**config.mk**
```make
export PLATFORM = ihp-sg13g2
export DESIGN_NAME = coherence_arbiter
export DESIGN_NICKNAME = d
export VERILOG_FILES = /design/src/rtl/cpu_types_pkg.sv /design/src/rtl/diaosi_types_pkg.sv /design/src/rtl/rr_arbiter2.sv /design/src/rtl/coherence_arbiter.sv
export SDC_FILE = /design/constraint.sdc
export NUM_CORES = 1
export LEC_CHECK = 0
export BUFFER_PORTS_ARGS = -buffer_cell sg13g2_buf_1
export CORE_UTILIZATION = 36
export CTS_CLUSTER_DIAMETER = 30
export DETAILED_ROUTE_END_ITERATION = 8
export GPL_TIMING_DRIVEN = 0
export HOLD_SLACK_MARGIN = 0.06
export PLACE_DENSITY_LB_ADDON = 0.1
export SYNTH_ARGS = -nofsm -noshare
export SYNTH_HDL_FRONTEND = slang
export SYNTH_HIERARCHICAL = 1
export SYNTH_SLANG_ARGS = --single-unit
```
**constraint.sdc**
```tcl
create_clock -name CLK -period 1.05 [get_ports CLK]
set_input_delay 0.0525 -clock CLK [delete_from_list [all_inputs] [get_ports CLK]]
set_output_delay 0.0525 -clock CLK [all_outputs]
set_load 0.02 [all_outputs]
```
**src/rtl/cpu_types_pkg.sv**
```systemverilog
`timescale 1ns/1ps
`default_nettype none
// ============================================================================
// Module      : cpu_types_pkg
// Description : Basic CPU-side data types shared by the memory subsystem:
//               the 32-bit machine word and the RAM handshake state.
// Revision    : 1.0 - initial release
// ============================================================================
package cpu_types_pkg;

  typedef logic [31:0] word_t;

  // ERROR is reported by the RAM model but the arbiter treats it as BUSY.
  typedef enum logic [1:0] {
    FREE   = 2'b00,
    BUSY   = 2'b01,
    ACCESS = 2'b10,
    ERROR  = 2'b11
  } ramstate_t;

endpackage
`default_nettype wire

```
**src/rtl/diaosi_types_pkg.sv**
```systemverilog
`timescale 1ns/1ps
`default_nettype none
// ============================================================================
// Module      : diaosi_types_pkg
// Description : Types for the multicore memory subsystem glue logic,
//               currently the coherence arbiter state encoding.
// Revision    : 1.0 - initial release
// ============================================================================
package diaosi_types_pkg;

  typedef enum logic [2:0] {
    IDLE   = 3'd0,
    SNOOP0 = 3'd1,
    SNOOP1 = 3'd2,
    CCWB   = 3'd3,
    DSERVE = 3'd4,
    ISERVE = 3'd5
  } arbstate_t;

endpackage
`default_nettype wire

```
**src/rtl/rr_arbiter2.sv**
```systemverilog
`timescale 1ns/1ps
`default_nettype none
// ============================================================================
// Module      : rr_arbiter2
// Description : Two-requester round-robin pick. The pointer only matters
//               when both requesters are active; the caller owns the
//               pointer and flips it after each grant.
// Ports       : req[1:0] - request lines
//               ptr      - preferred requester on a tie
//               winner   - index of the selected requester
// Revision    : 1.0 - initial release
// ============================================================================
module rr_arbiter2 (
  input  logic [1:0] req,
  input  logic       ptr,
  output logic       winner
);

  always_comb begin
    if (req == 2'b11) begin
      winner = ptr;
    end else begin
      // Single requester (or none): requester 1 wins only if it alone asks.
      winner = req[1];
    end
  end

endmodule
`default_nettype wire

```
**src/rtl/coherence_arbiter.sv**
```systemverilog
`timescale 1ns/1ps
`default_nettype none
// ============================================================================
// Module      : coherence_arbiter
// Description : RAM-port arbiter and snoop coherence controller for two
//               cores. Data traffic beats instruction traffic. A coherent
//               dcache request first snoops the other dcache; a dirty copy
//               is written back before the requester is served.
// Ports       : CLK, nRST              - clock, async active-low reset
//               iREN/iaddr/iwait/iload - icache side, per core
//               dREN/dWEN/daddr/dstore/dwait/dload - dcache side, per core
//               cctrans/ccwrite        - coherent request / snoop response
//               ccwait/ccinv/ccsnoopaddr - snoop control toward dcaches
//               ramREN/ramWEN/ramaddr/ramstore/ramload/ramstate - RAM port
// Revision    : 1.0 - initial release
// ============================================================================
module coherence_arbiter
  import cpu_types_pkg::*;
  import diaosi_types_pkg::*;
#(
  parameter int CPUS = 2
) (
  input  logic                       CLK,
  input  logic                       nRST,
  // icache side
  input  logic [CPUS-1:0]            iREN,
  input  logic [CPUS-1:0][31:0]      iaddr,
  output logic [CPUS-1:0]            iwait,
  output logic [CPUS-1:0][31:0]      iload,
  // dcache side
  input  logic [CPUS-1:0]            dREN,
  input  logic [CPUS-1:0]            dWEN,
  input  logic [CPUS-1:0][31:0]      daddr,
  input  logic [CPUS-1:0][31:0]      dstore,
  output logic [CPUS-1:0]            dwait,
  output logic [CPUS-1:0][31:0]      dload,
  // coherence
  input  logic [CPUS-1:0]            cctrans,
  input  logic [CPUS-1:0]            ccwrite,
  output logic [CPUS-1:0]            ccwait,
  output logic [CPUS-1:0]            ccinv,
  output logic [CPUS-1:0][31:0]      ccsnoopaddr,
  // RAM port
  output logic                       ramREN,
  output logic                       ramWEN,
  output word_t                      ramaddr,
  output word_t                      ramstore,
  input  word_t                      ramload,
  input  ramstate_t                  ramstate
);

  // Registered state
  arbstate_t state, state_n;
  logic      r, r_n;                   // served core
  word_t     snoop_addr, snoop_addr_n; // latched snoop address
  logic      snoop_wr, snoop_wr_n;     // requester's write intent
  logic      dptr, dptr_n;
  logic      iptr, iptr_n;
  logic      snooped, snooped_n;       // current DSERVE followed a snoop
  logic      wb_first, wb_first_n;     // first cycle of CCWB
  logic      wb_cnt, wb_cnt_n;         // writeback words already done

  logic      o;                        // the snooped (other) core
  logic      cc_win, wb_win, i_win;
  logic      ram_done;

  assign o        = ~r;
  assign ram_done = (ramstate == ACCESS);

  rr_arbiter2 u_cc_arb (.req(cctrans), .ptr(dptr), .winner(cc_win));
  rr_arbiter2 u_wb_arb (.req(dWEN),    .ptr(dptr), .winner(wb_win));
  rr_arbiter2 u_i_arb  (.req(iREN),    .ptr(iptr), .winner(i_win));

  // --------------------------------------------------------------------------
  // State register
  // --------------------------------------------------------------------------
  always_ff @(posedge CLK or negedge nRST) begin
    if (!nRST) begin
      state      <= IDLE;
      r          <= 1'b0;
      snoop_addr <= '0;
      snoop_wr   <= 1'b0;
      dptr       <= 1'b0;
      iptr       <= 1'b0;
      snooped    <= 1'b0;
      wb_first   <= 1'b0;
      wb_cnt     <= 1'b0;
    end else begin
      state      <= state_n;
      r          <= r_n;
      snoop_addr <= snoop_addr_n;
      snoop_wr   <= snoop_wr_n;
      dptr       <= dptr_n;
      iptr       <= iptr_n;
      snooped    <= snooped_n;
      wb_first   <= wb_first_n;
      wb_cnt     <= wb_cnt_n;
    end
  end

  // --------------------------------------------------------------------------
  // Next-state logic
  // --------------------------------------------------------------------------
  always_comb begin
    state_n      = state;
    r_n          = r;
    snoop_addr_n = snoop_addr;
    snoop_wr_n   = snoop_wr;
    dptr_n       = dptr;
    iptr_n       = iptr;
    snooped_n    = snooped;
    wb_first_n   = 1'b0;
    wb_cnt_n     = wb_cnt;

    case (state)
      IDLE: begin
        if (|cctrans) begin
          r_n          = cc_win;
          dptr_n       = ~cc_win;
          snoop_addr_n = daddr[cc_win];
          snoop_wr_n   = ccwrite[cc_win];
          snooped_n    = 1'b1;
          state_n      = SNOOP0;
        end else if (|dWEN) begin
          r_n       = wb_win;
          dptr_n    = ~wb_win;
          snooped_n = 1'b0;
          state_n   = DSERVE;
        end else if (|iREN) begin
          r_n     = i_win;
          iptr_n  = ~i_win;
          state_n = ISERVE;
        end
      end

      SNOOP0: state_n = SNOOP1;

      SNOOP1: begin
        if (cctrans[o] && ccwrite[o]) begin
          wb_first_n = 1'b1;
          wb_cnt_n   = 1'b0;
          state_n    = CCWB;
        end else begin
          state_n = DSERVE;
        end
      end

      CCWB: begin
        // A "dirty" reply without a writeback behind it comes from a core
        // that is itself stuck requesting; nothing to write, move on.
        if (wb_first && !dWEN[o]) begin
          state_n = DSERVE;
        end else if (ram_done) begin
          wb_cnt_n = ~wb_cnt;
          if (wb_cnt) begin
            state_n = DSERVE;
          end
        end
      end

      DSERVE: begin
        if (!dREN[r] && !dWEN[r] && !cctrans[r]) begin
          state_n = IDLE;
        end
      end

      ISERVE: begin
        if (ram_done) begin
          state_n = IDLE;
        end
      end

      default: state_n = IDLE;
    endcase
  end

  // --------------------------------------------------------------------------
  // Output logic
  // --------------------------------------------------------------------------
  always_comb begin
    iwait          = '1;
    dwait          = '1;
    ccwait         = '0;
    ccinv          = '0;
    ccsnoopaddr    = '0;
    ccsnoopaddr[o] = snoop_addr;
    ramREN         = 1'b0;
    ramWEN         = 1'b0;
    ramaddr        = '0;
    ramstore       = '0;

    case (state)
      SNOOP0, SNOOP1: begin
        ccwait[o] = 1'b1;
        ccinv[o]  = snoop_wr;
      end

      CCWB: begin
        ccwait[o] = 1'b1;
        ramWEN    = dWEN[o];
        ramaddr   = daddr[o];
        ramstore  = dstore[o];
        if (ram_done) dwait[o] = 1'b0;
      end

      DSERVE: begin
        // On the requester side ccinv acts as the coherence grant.
        ccinv[r] = snooped;
        ramREN   = dREN[r];
        ramWEN   = dWEN[r] & ~dREN[r];
        ramaddr  = daddr[r];
        ramstore = dstore[r];
        if (ram_done) dwait[r] = 1'b0;
      end

      ISERVE: begin
        ramREN  = 1'b1;
        ramaddr = iaddr[r];
        if (ram_done) iwait[r] = 1'b0;
      end

      default: ;
    endcase
  end

  assign dload = {CPUS{ramload}};
  assign iload = {CPUS{ramload}};

endmodule
`default_nettype wire

```
==> results.sh, run 1 <==
export IMPL_holdPathEnd="snoop_addr[14]"
export IMPL_violations="negative setup slack"
export IMPL_totalWireLength_mm=41.1
export IMPL_slew_limit_headroom_pct=85.4
export IMPL_maxCapViolCount=0
export IMPL_finalCritPeriodShare_pct=137
export IMPL_leakage_nw=603
export IMPL_yosysWarnings=6
export IMPL_drt_pass1_iter_count=5
export IMPL_grt_pass1_wl_mm=56.4
export IMPL_die_area_um2=34700
export IMPL_core_um2=22200
export IMPL_vdd_drop_max_uv=14100
export IMPL_cp_slowest_cell="dfrbpq_2"
export IMPL_area_growth_pct=88.2
export IMPL_max_freq_mhz=693
export IMPL_clock_path_buffers=2
export IMPL_n_antenna_cell=0
export IMPL_path_cells="buf_8 -> nor2_2 -> nand2_2 -> o21ai_1 -> buf_2 -> buf_16 -> buf_16 -> buf_16 -> buf_16 -> a22oi_1 -> o21ai_1 -> buf_2"
export IMPL_cts_hold_buf=0
export IMPL_track_usage_pct=15.0
export IMPL_hold_path_class="in2reg"
export IMPL_fin_worst_skew_ns=0.00445
export IMPL_cts_tree="built"
export IMPL_metal3_length_mm=18.7
export IMPL_post_route_util_pct=69.7
export IMPL_r2r_start="state[0]"
export IMPL_outcome="finished, violations left"
export IMPL_grt_remaining_overflow=0
export IMPL_setup_violations=168
export IMPL_die_y_um=186
export IMPL_syn_area_um2=8220
export IMPL_cp_end_kind="output port"
export IMPL_route_metal4_wl_mm=2.37
export IMPL_slew_violations=0
export IMPL_synth_avg_cell_area_um2=11.5
export IMPL_cp_data_arrival_time_ns=1.39
export IMPL_cp_num_cells=12
export IMPL_cpPeakStageDelay_ns=0.19
export IMPL_hp_start="daddr[46]"
export IMPL_nets=1536
export IMPL_rows=39
export IMPL_syn_inst=718
export IMPL_critPathTopFamily="buffers and inverters"
export IMPL_routabilityCongestion=0.757
export IMPL_tightest_slew_ns=0.365
export IMPL_critical_path_class="reg2out"
export IMPL_htreeDepth=3
export IMPL_first_iter_violations=464
export IMPL_timing_rr_end="snoop_addr[4]"
export IMPL_wire_per_inst_um=31.6
export IMPL_start_util_pct=37.0
export IMPL_clockRootBuffer="buf_8"
export IMPL_clkTransAtPathRegs_ns=0.03
export IMPL_min_period_ns=1.44
export IMPL_ys_ff_latch=42
export IMPL_grt_setup_unrepaired="true"
export IMPL_wl_metal2_mm=19.9
export IMPL_io_pins=504
export IMPL_first_global_vias=6967
export IMPL_cp_start_kind="flop"
export IMPL_syn_nets=956
export IMPL_cpMostUsedCell="buf_16"
export IMPL_ys_seq_area_share_pct=25.0
export IMPL_dp_hpwl_mm=34.8
export IMPL_n_tap_cell=0
export IMPL_cts_sinks=42
export IMPL_drv_fanout=0
export IMPL_die_x_um=186
export IMPL_portBuffers=471
export IMPL_antenna_found_initial=0
export IMPL_drtAntennaViolNets=0
export IMPL_crit_buf_inv=7
export IMPL_cts_made_buffers=9
export IMPL_worstPathRequired_ns=1.00
export IMPL_grt_max_degree=9
export IMPL_crit_fanout=8
export IMPL_r2r_slack_ns=-0.22
export IMPL_power_density_nw_per_um2=1200
export IMPL_drcViolationCount=0
export IMPL_via_per_inst=5.36
export IMPL_drive_above_1_share_pct=22.6
export IMPL_startpoint="state[1]"
export IMPL_setup_ws_ns=-0.392
export IMPL_finalHoldViolations=0
export IMPL_hold_path_depth=3
export IMPL_rr_worst_depth=11
export IMPL_vias=6979
export IMPL_synth_cell_type_count=26
export IMPL_clock_latency_ns=0.17
export IMPL_total_power_mw=18.5
==> tightest hold or removal path, stage by stage <==
cell	delay, ns
buf_1	0.07
a21oi_1	0.07
o21ai_1	0.06
==> cells in the mapped netlist (all sizes together) <==
library cell | count | area [µm²]
a21o | 4 | 50.8
mux2 | 5 | 90.7
and2 | 36 | 327
or3 | 2 | 25.4
nor3 | 5 | 52.6
a22oi | 66 | 716
nor4 | 3 | 32.7
dfrbpq | 42 | 2060
nand3b | 4 | 50.8
nor2 | 8 | 65.3
nand2 | 47 | 348
or2 | 2 | 18.1
inv | 35 | 191
a21oi | 71 | 644
o21ai | 79 | 717
nand3 | 7 | 63.5
buf | 185 | 1710
nor2b | 105 | 953
nand2b | 12 | 109
==> sequential cells by signal (all words and copies together) (netlist names) <==
| signal | cells |
|---|---|
| dptr | 1 |
| iptr | 1 |
| snoop_addr | 32 |
| snoop_wr | 1 |
| wb_first | 1 |
| r | 1 |
| snooped | 1 |
| wb_cnt | 1 |
| state | 3 |
==> stage by stage <==
stage	setup WS [ns]	area (µm²)	std cells	TNS, ns	hold slack (ns)
final	-0.392	15500	1302	-32.43	0.107
after detailed placement	-0.946	12100	1246	-93.18	0.261
after floorplan	0.0438	8220	718	0	0.150
after global routing	-0.491	15500	1302	-46.40	0.0989
after global placement	-0.360	11600	1189	-39.45	0.263
after CTS	-0.384	14900	1294	-30.11	0.0955
==> what timing repair did <==
action | 4_1_cts | 5_1_grt
setup buffers | 38 | 14
pin swaps | 85 | 51
setup endpoints to repair | 177 | 178
resized for setup | 386 | 67
==> where the power goes <==
group / switching (mW) / total (mW) / internal [mW]
registers: 0.357 / 3.54 / 3.19
logic: 6.24 / 13.9 / 7.63
clock network: 0.470 / 1.12 / 0.648
==> worst max path at each step <==
stage	slack [ns]	to
after floorplan	0.04	ramaddr[10]
after global placement	-0.36	snoop_addr[0]
after detailed placement	-0.95	ramaddr[24]
after CTS	-0.38	ramaddr[24]
after global routing	-0.49	ramaddr[16]
final	-0.39	ramaddr[16]
==> kinds of logic (layout without fill, tap and decap cells) <==
kind of cell           after synthesis  after routing  share of synthesized area (%)
muxes                                5              5                           1.10
and+or+nand+nor                    231            231                           24.9
AOI/OAI and AO/OA                  220            220                           25.9
DFF                                 42             42                           25.0
buffers and inverters              220            804                           23.1
==> routing by layer <==
layer | part of all wire, % | vias to the layer above | GRT usage (%)
Metal5 | 0.31 | - | 0.124
Metal1 | - | 3475 | -
Metal4 | 5.7 | 12 | 0.904
Metal2 | 48 | 3218 | 35.8
Metal3 | 46 | 274 | 24.3
==> layout make-up <==
cell class / count / area [µm²]
Buffer: 180 / 2120
Clock buffer: 9 / 212
Clock inverter: 6 / 32.7
Fill cell: 1073 / 6740
Inverter: 35 / 191
Multi-Input combinational cell: 456 / 4370
Sequential cell: 42 / 2060
Timing Repair Buffer: 574 / 6490
==> cells in the final DEF, fill, tap and decap left out, types with 4 or more instances in the layout <==
cell type,instances
buf_1,504
buf_2,108
buf_8,104
nor2b_1,91
o21ai_1,79
a21oi_1,70
a22oi_1,66
inv_1,41
nand2_1,40
dfrbpq_1,39
and2_1,35
buf_16,34
nor2b_2,14
buf_4,13
nand2b_1,10
nand2_2,7
nand3_1,7
mux2_1,5
nor2_2,4
nand3b_1,4
a21o_1,4
nor2_1,4
Power figures use the tool's default switching activity.
==> inputs of run 2 (changes only) <==
Settings changed: CORE_MARGIN set to 20, REMOVE_ABC_BUFFERS set to 1.
==> run 2 against run 1 <==
Effect of this change:
- the run still ends with negative setup slack unresolved
- flip-flop and latch count unchanged
- die area is 5.4% higher
- critical path depth is 1 lower
- core utilization shrank 9.5 points
- maximum frequency shrank 1.3%
- sequential power about the same
- critical endpoint is now state[0]
- largest power group unchanged
==> results.sh, run 2 (synthesis gave the netlist of run 1 again) <==
export IMPL_area_growth_pct=62.7
export IMPL_tightest_slew_ns=0.359
export IMPL_rows=39
export IMPL_via_per_inst=5.81
export IMPL_top_register="snoop_addr"
export IMPL_largestRegisters="snoop_addr (32), state (3)"
export IMPL_top_layer_used="Metal5"
export IMPL_grt_max_degree=9
export IMPL_clkTransAtPathRegs_ns=0.03
export IMPL_stdcell_area_um2=13400
export IMPL_drive_above_1_share_pct=24.4
export IMPL_hold_path_class="in2reg"
export IMPL_cts_sinks=42
export IMPL_nets=1286
export IMPL_cts_made_buffers=9
export IMPL_metal3_length_mm=16.7
export IMPL_cp_data_arrival_time_ns=1.51
export IMPL_n_antenna_cell=0
export IMPL_maxCapViolCount=0
export IMPL_finalHoldViolations=0
export IMPL_dpl_cell_area_um2=9660
export IMPL_vias=6113
export IMPL_track_usage_pct=12.3
export IMPL_wire_per_inst_um=34.8
export IMPL_clock_path_buffers=2
export IMPL_clock_latency_ns=0.17
export IMPL_cp_end_kind="flop"
export IMPL_cts_hold_buf=0
export IMPL_die_x_um=191
export IMPL_drt_pass1_iter_count=4
export IMPL_route_metal4_wl_mm=1.07
export IMPL_mostFrequentLayoutCells="buf_1 (292), nor2b_1 (93), buf_2 (88)"
export IMPL_finalCritPeriodShare_pct=139
export IMPL_cp_start_kind="flop"
export IMPL_slew_limit_headroom_pct=85.7
export IMPL_dp_hpwl_mm=30.3
export IMPL_die_area_um2=36500
export IMPL_htreeDepth=3
export IMPL_io_pins=504
export IMPL_cts_tree="built"
export IMPL_start_util_pct=37.0
export IMPL_drv_fanout=0
export IMPL_core_um2=22200
export IMPL_vdd_drop_max_uv=32500
export IMPL_routabilityCongestion=0.673
export IMPL_critical_path_class="reg2reg"
export IMPL_worstPathRequired_ns=1.09
export IMPL_portBuffers=343
export IMPL_max_freq_mhz=684
export IMPL_setup_violations=124
export IMPL_leakage_nw=690
export IMPL_largest_reg_flops=32
export IMPL_drcViolationCount=0
export IMPL_layout_cells_most_common="buf_1"
export IMPL_dp_slack_ns=-0.904
export IMPL_grt_remaining_overflow=0
export IMPL_clockRootBuffer="buf_8"
export IMPL_drtAntennaViolNets=0
export IMPL_grt_pass1_wl_mm=48.4
export IMPL_min_period_ns=1.46
export IMPL_crit_fanout=8
export IMPL_totalWireLength_mm=36.7
export IMPL_n_tap_cell=0
export IMPL_antenna_found_initial=0
export IMPL_first_global_vias=5997
export IMPL_setup_ws_ns=-0.412
export IMPL_wl_metal2_mm=16.6
export IMPL_first_iter_violations=350
export IMPL_outcome="finished, violations left"
export IMPL_power_density_nw_per_um2=1300
export IMPL_die_y_um=191
export IMPL_total_power_mw=17.4
export IMPL_violations="negative setup slack"
export IMPL_grt_setup_unrepaired="true"
export IMPL_post_route_util_pct=60.2
export IMPL_fin_worst_skew_ns=0.00440
export IMPL_slew_violations=0
==> run 2: cell count changes in the layout (fill, tap and decap cells not counted), moves of 3 or more <==
cell	before	now
buf_1	504	292
buf_8	104	82
buf_16	34	37
buf_2	108	88
==> run 2: power breakdown <==
group	internal (mW)	switching (mW)
sequential	3.19	0.366
clock	0.647	0.458
combinational	7.17	5.59
total	11.0	6.41
==> run 2: area by class of cell <==
cell class / instances / area [µm²]
Clock inverter: 6 / 32.7
Sequential cell: 42 / 2060
Multi-Input combinational cell: 456 / 4350
Fill cell: 1260 / 8840
Clock buffer: 9 / 212
Inverter: 35 / 194
Timing Repair Buffer: 504 / 6520
==> run 2: worst paths after layout <==
check                           cells after the start  startpoint  slack [ns]             to
worst min register to register                      2        iptr        0.28           iptr
worst max-delay path                               11           r       -0.41       state[0]
min in group asynchronous                           2        nRST        0.34        snooped
worst min-delay path                                3   daddr[37]         0.1  snoop_addr[5]
worst max register to register                     11           r       -0.41       state[0]
max in group asynchronous                           3        nRST        0.33       wb_first
==> run 2: repair_timing <==
item                       in CTS  in global routing
pin swaps                      47                 61
cloned                          0                  0
gates resized for setup       303                133
setup endpoints to repair     168                146
setup buffers                  51                 53
==> run 2: critical path: stages (launching register included) <==
cell,delay (ns)
dfrbpq_2,0.20
buf_2,0.09
buf_8,0.07
buf_16,0.07
buf_16,0.07
buf_16,0.07
mux2_1,0.18
nor2_2,0.09
o21ai_1,0.12
buf_1,0.11
o21ai_1,0.16
nand2_1,0.10
==> run 2: layer usage <==
metal | vias up | track usage [%]
Metal3 | 245 | 20.8
Metal2 | 2791 | 25.5
Metal1 | 2977 | -
Metal4 | 100 | 0.197
Metal5 | - | 2.94
==> run 2: stage by stage <==
step / cells / setup TNS, ns / hold WS, ns
final: 1052 / -32.21 / 0.0996
after global routing: 1052 / -41.13 / 0.0908
after CTS: 1019 / -21.52 / 0.0823
after detailed placement: 966 / -63.58 / 0.105
after global placement: 876 / -420.73 / 0.105
after floorplan: 533 / -250.71 / 0.105
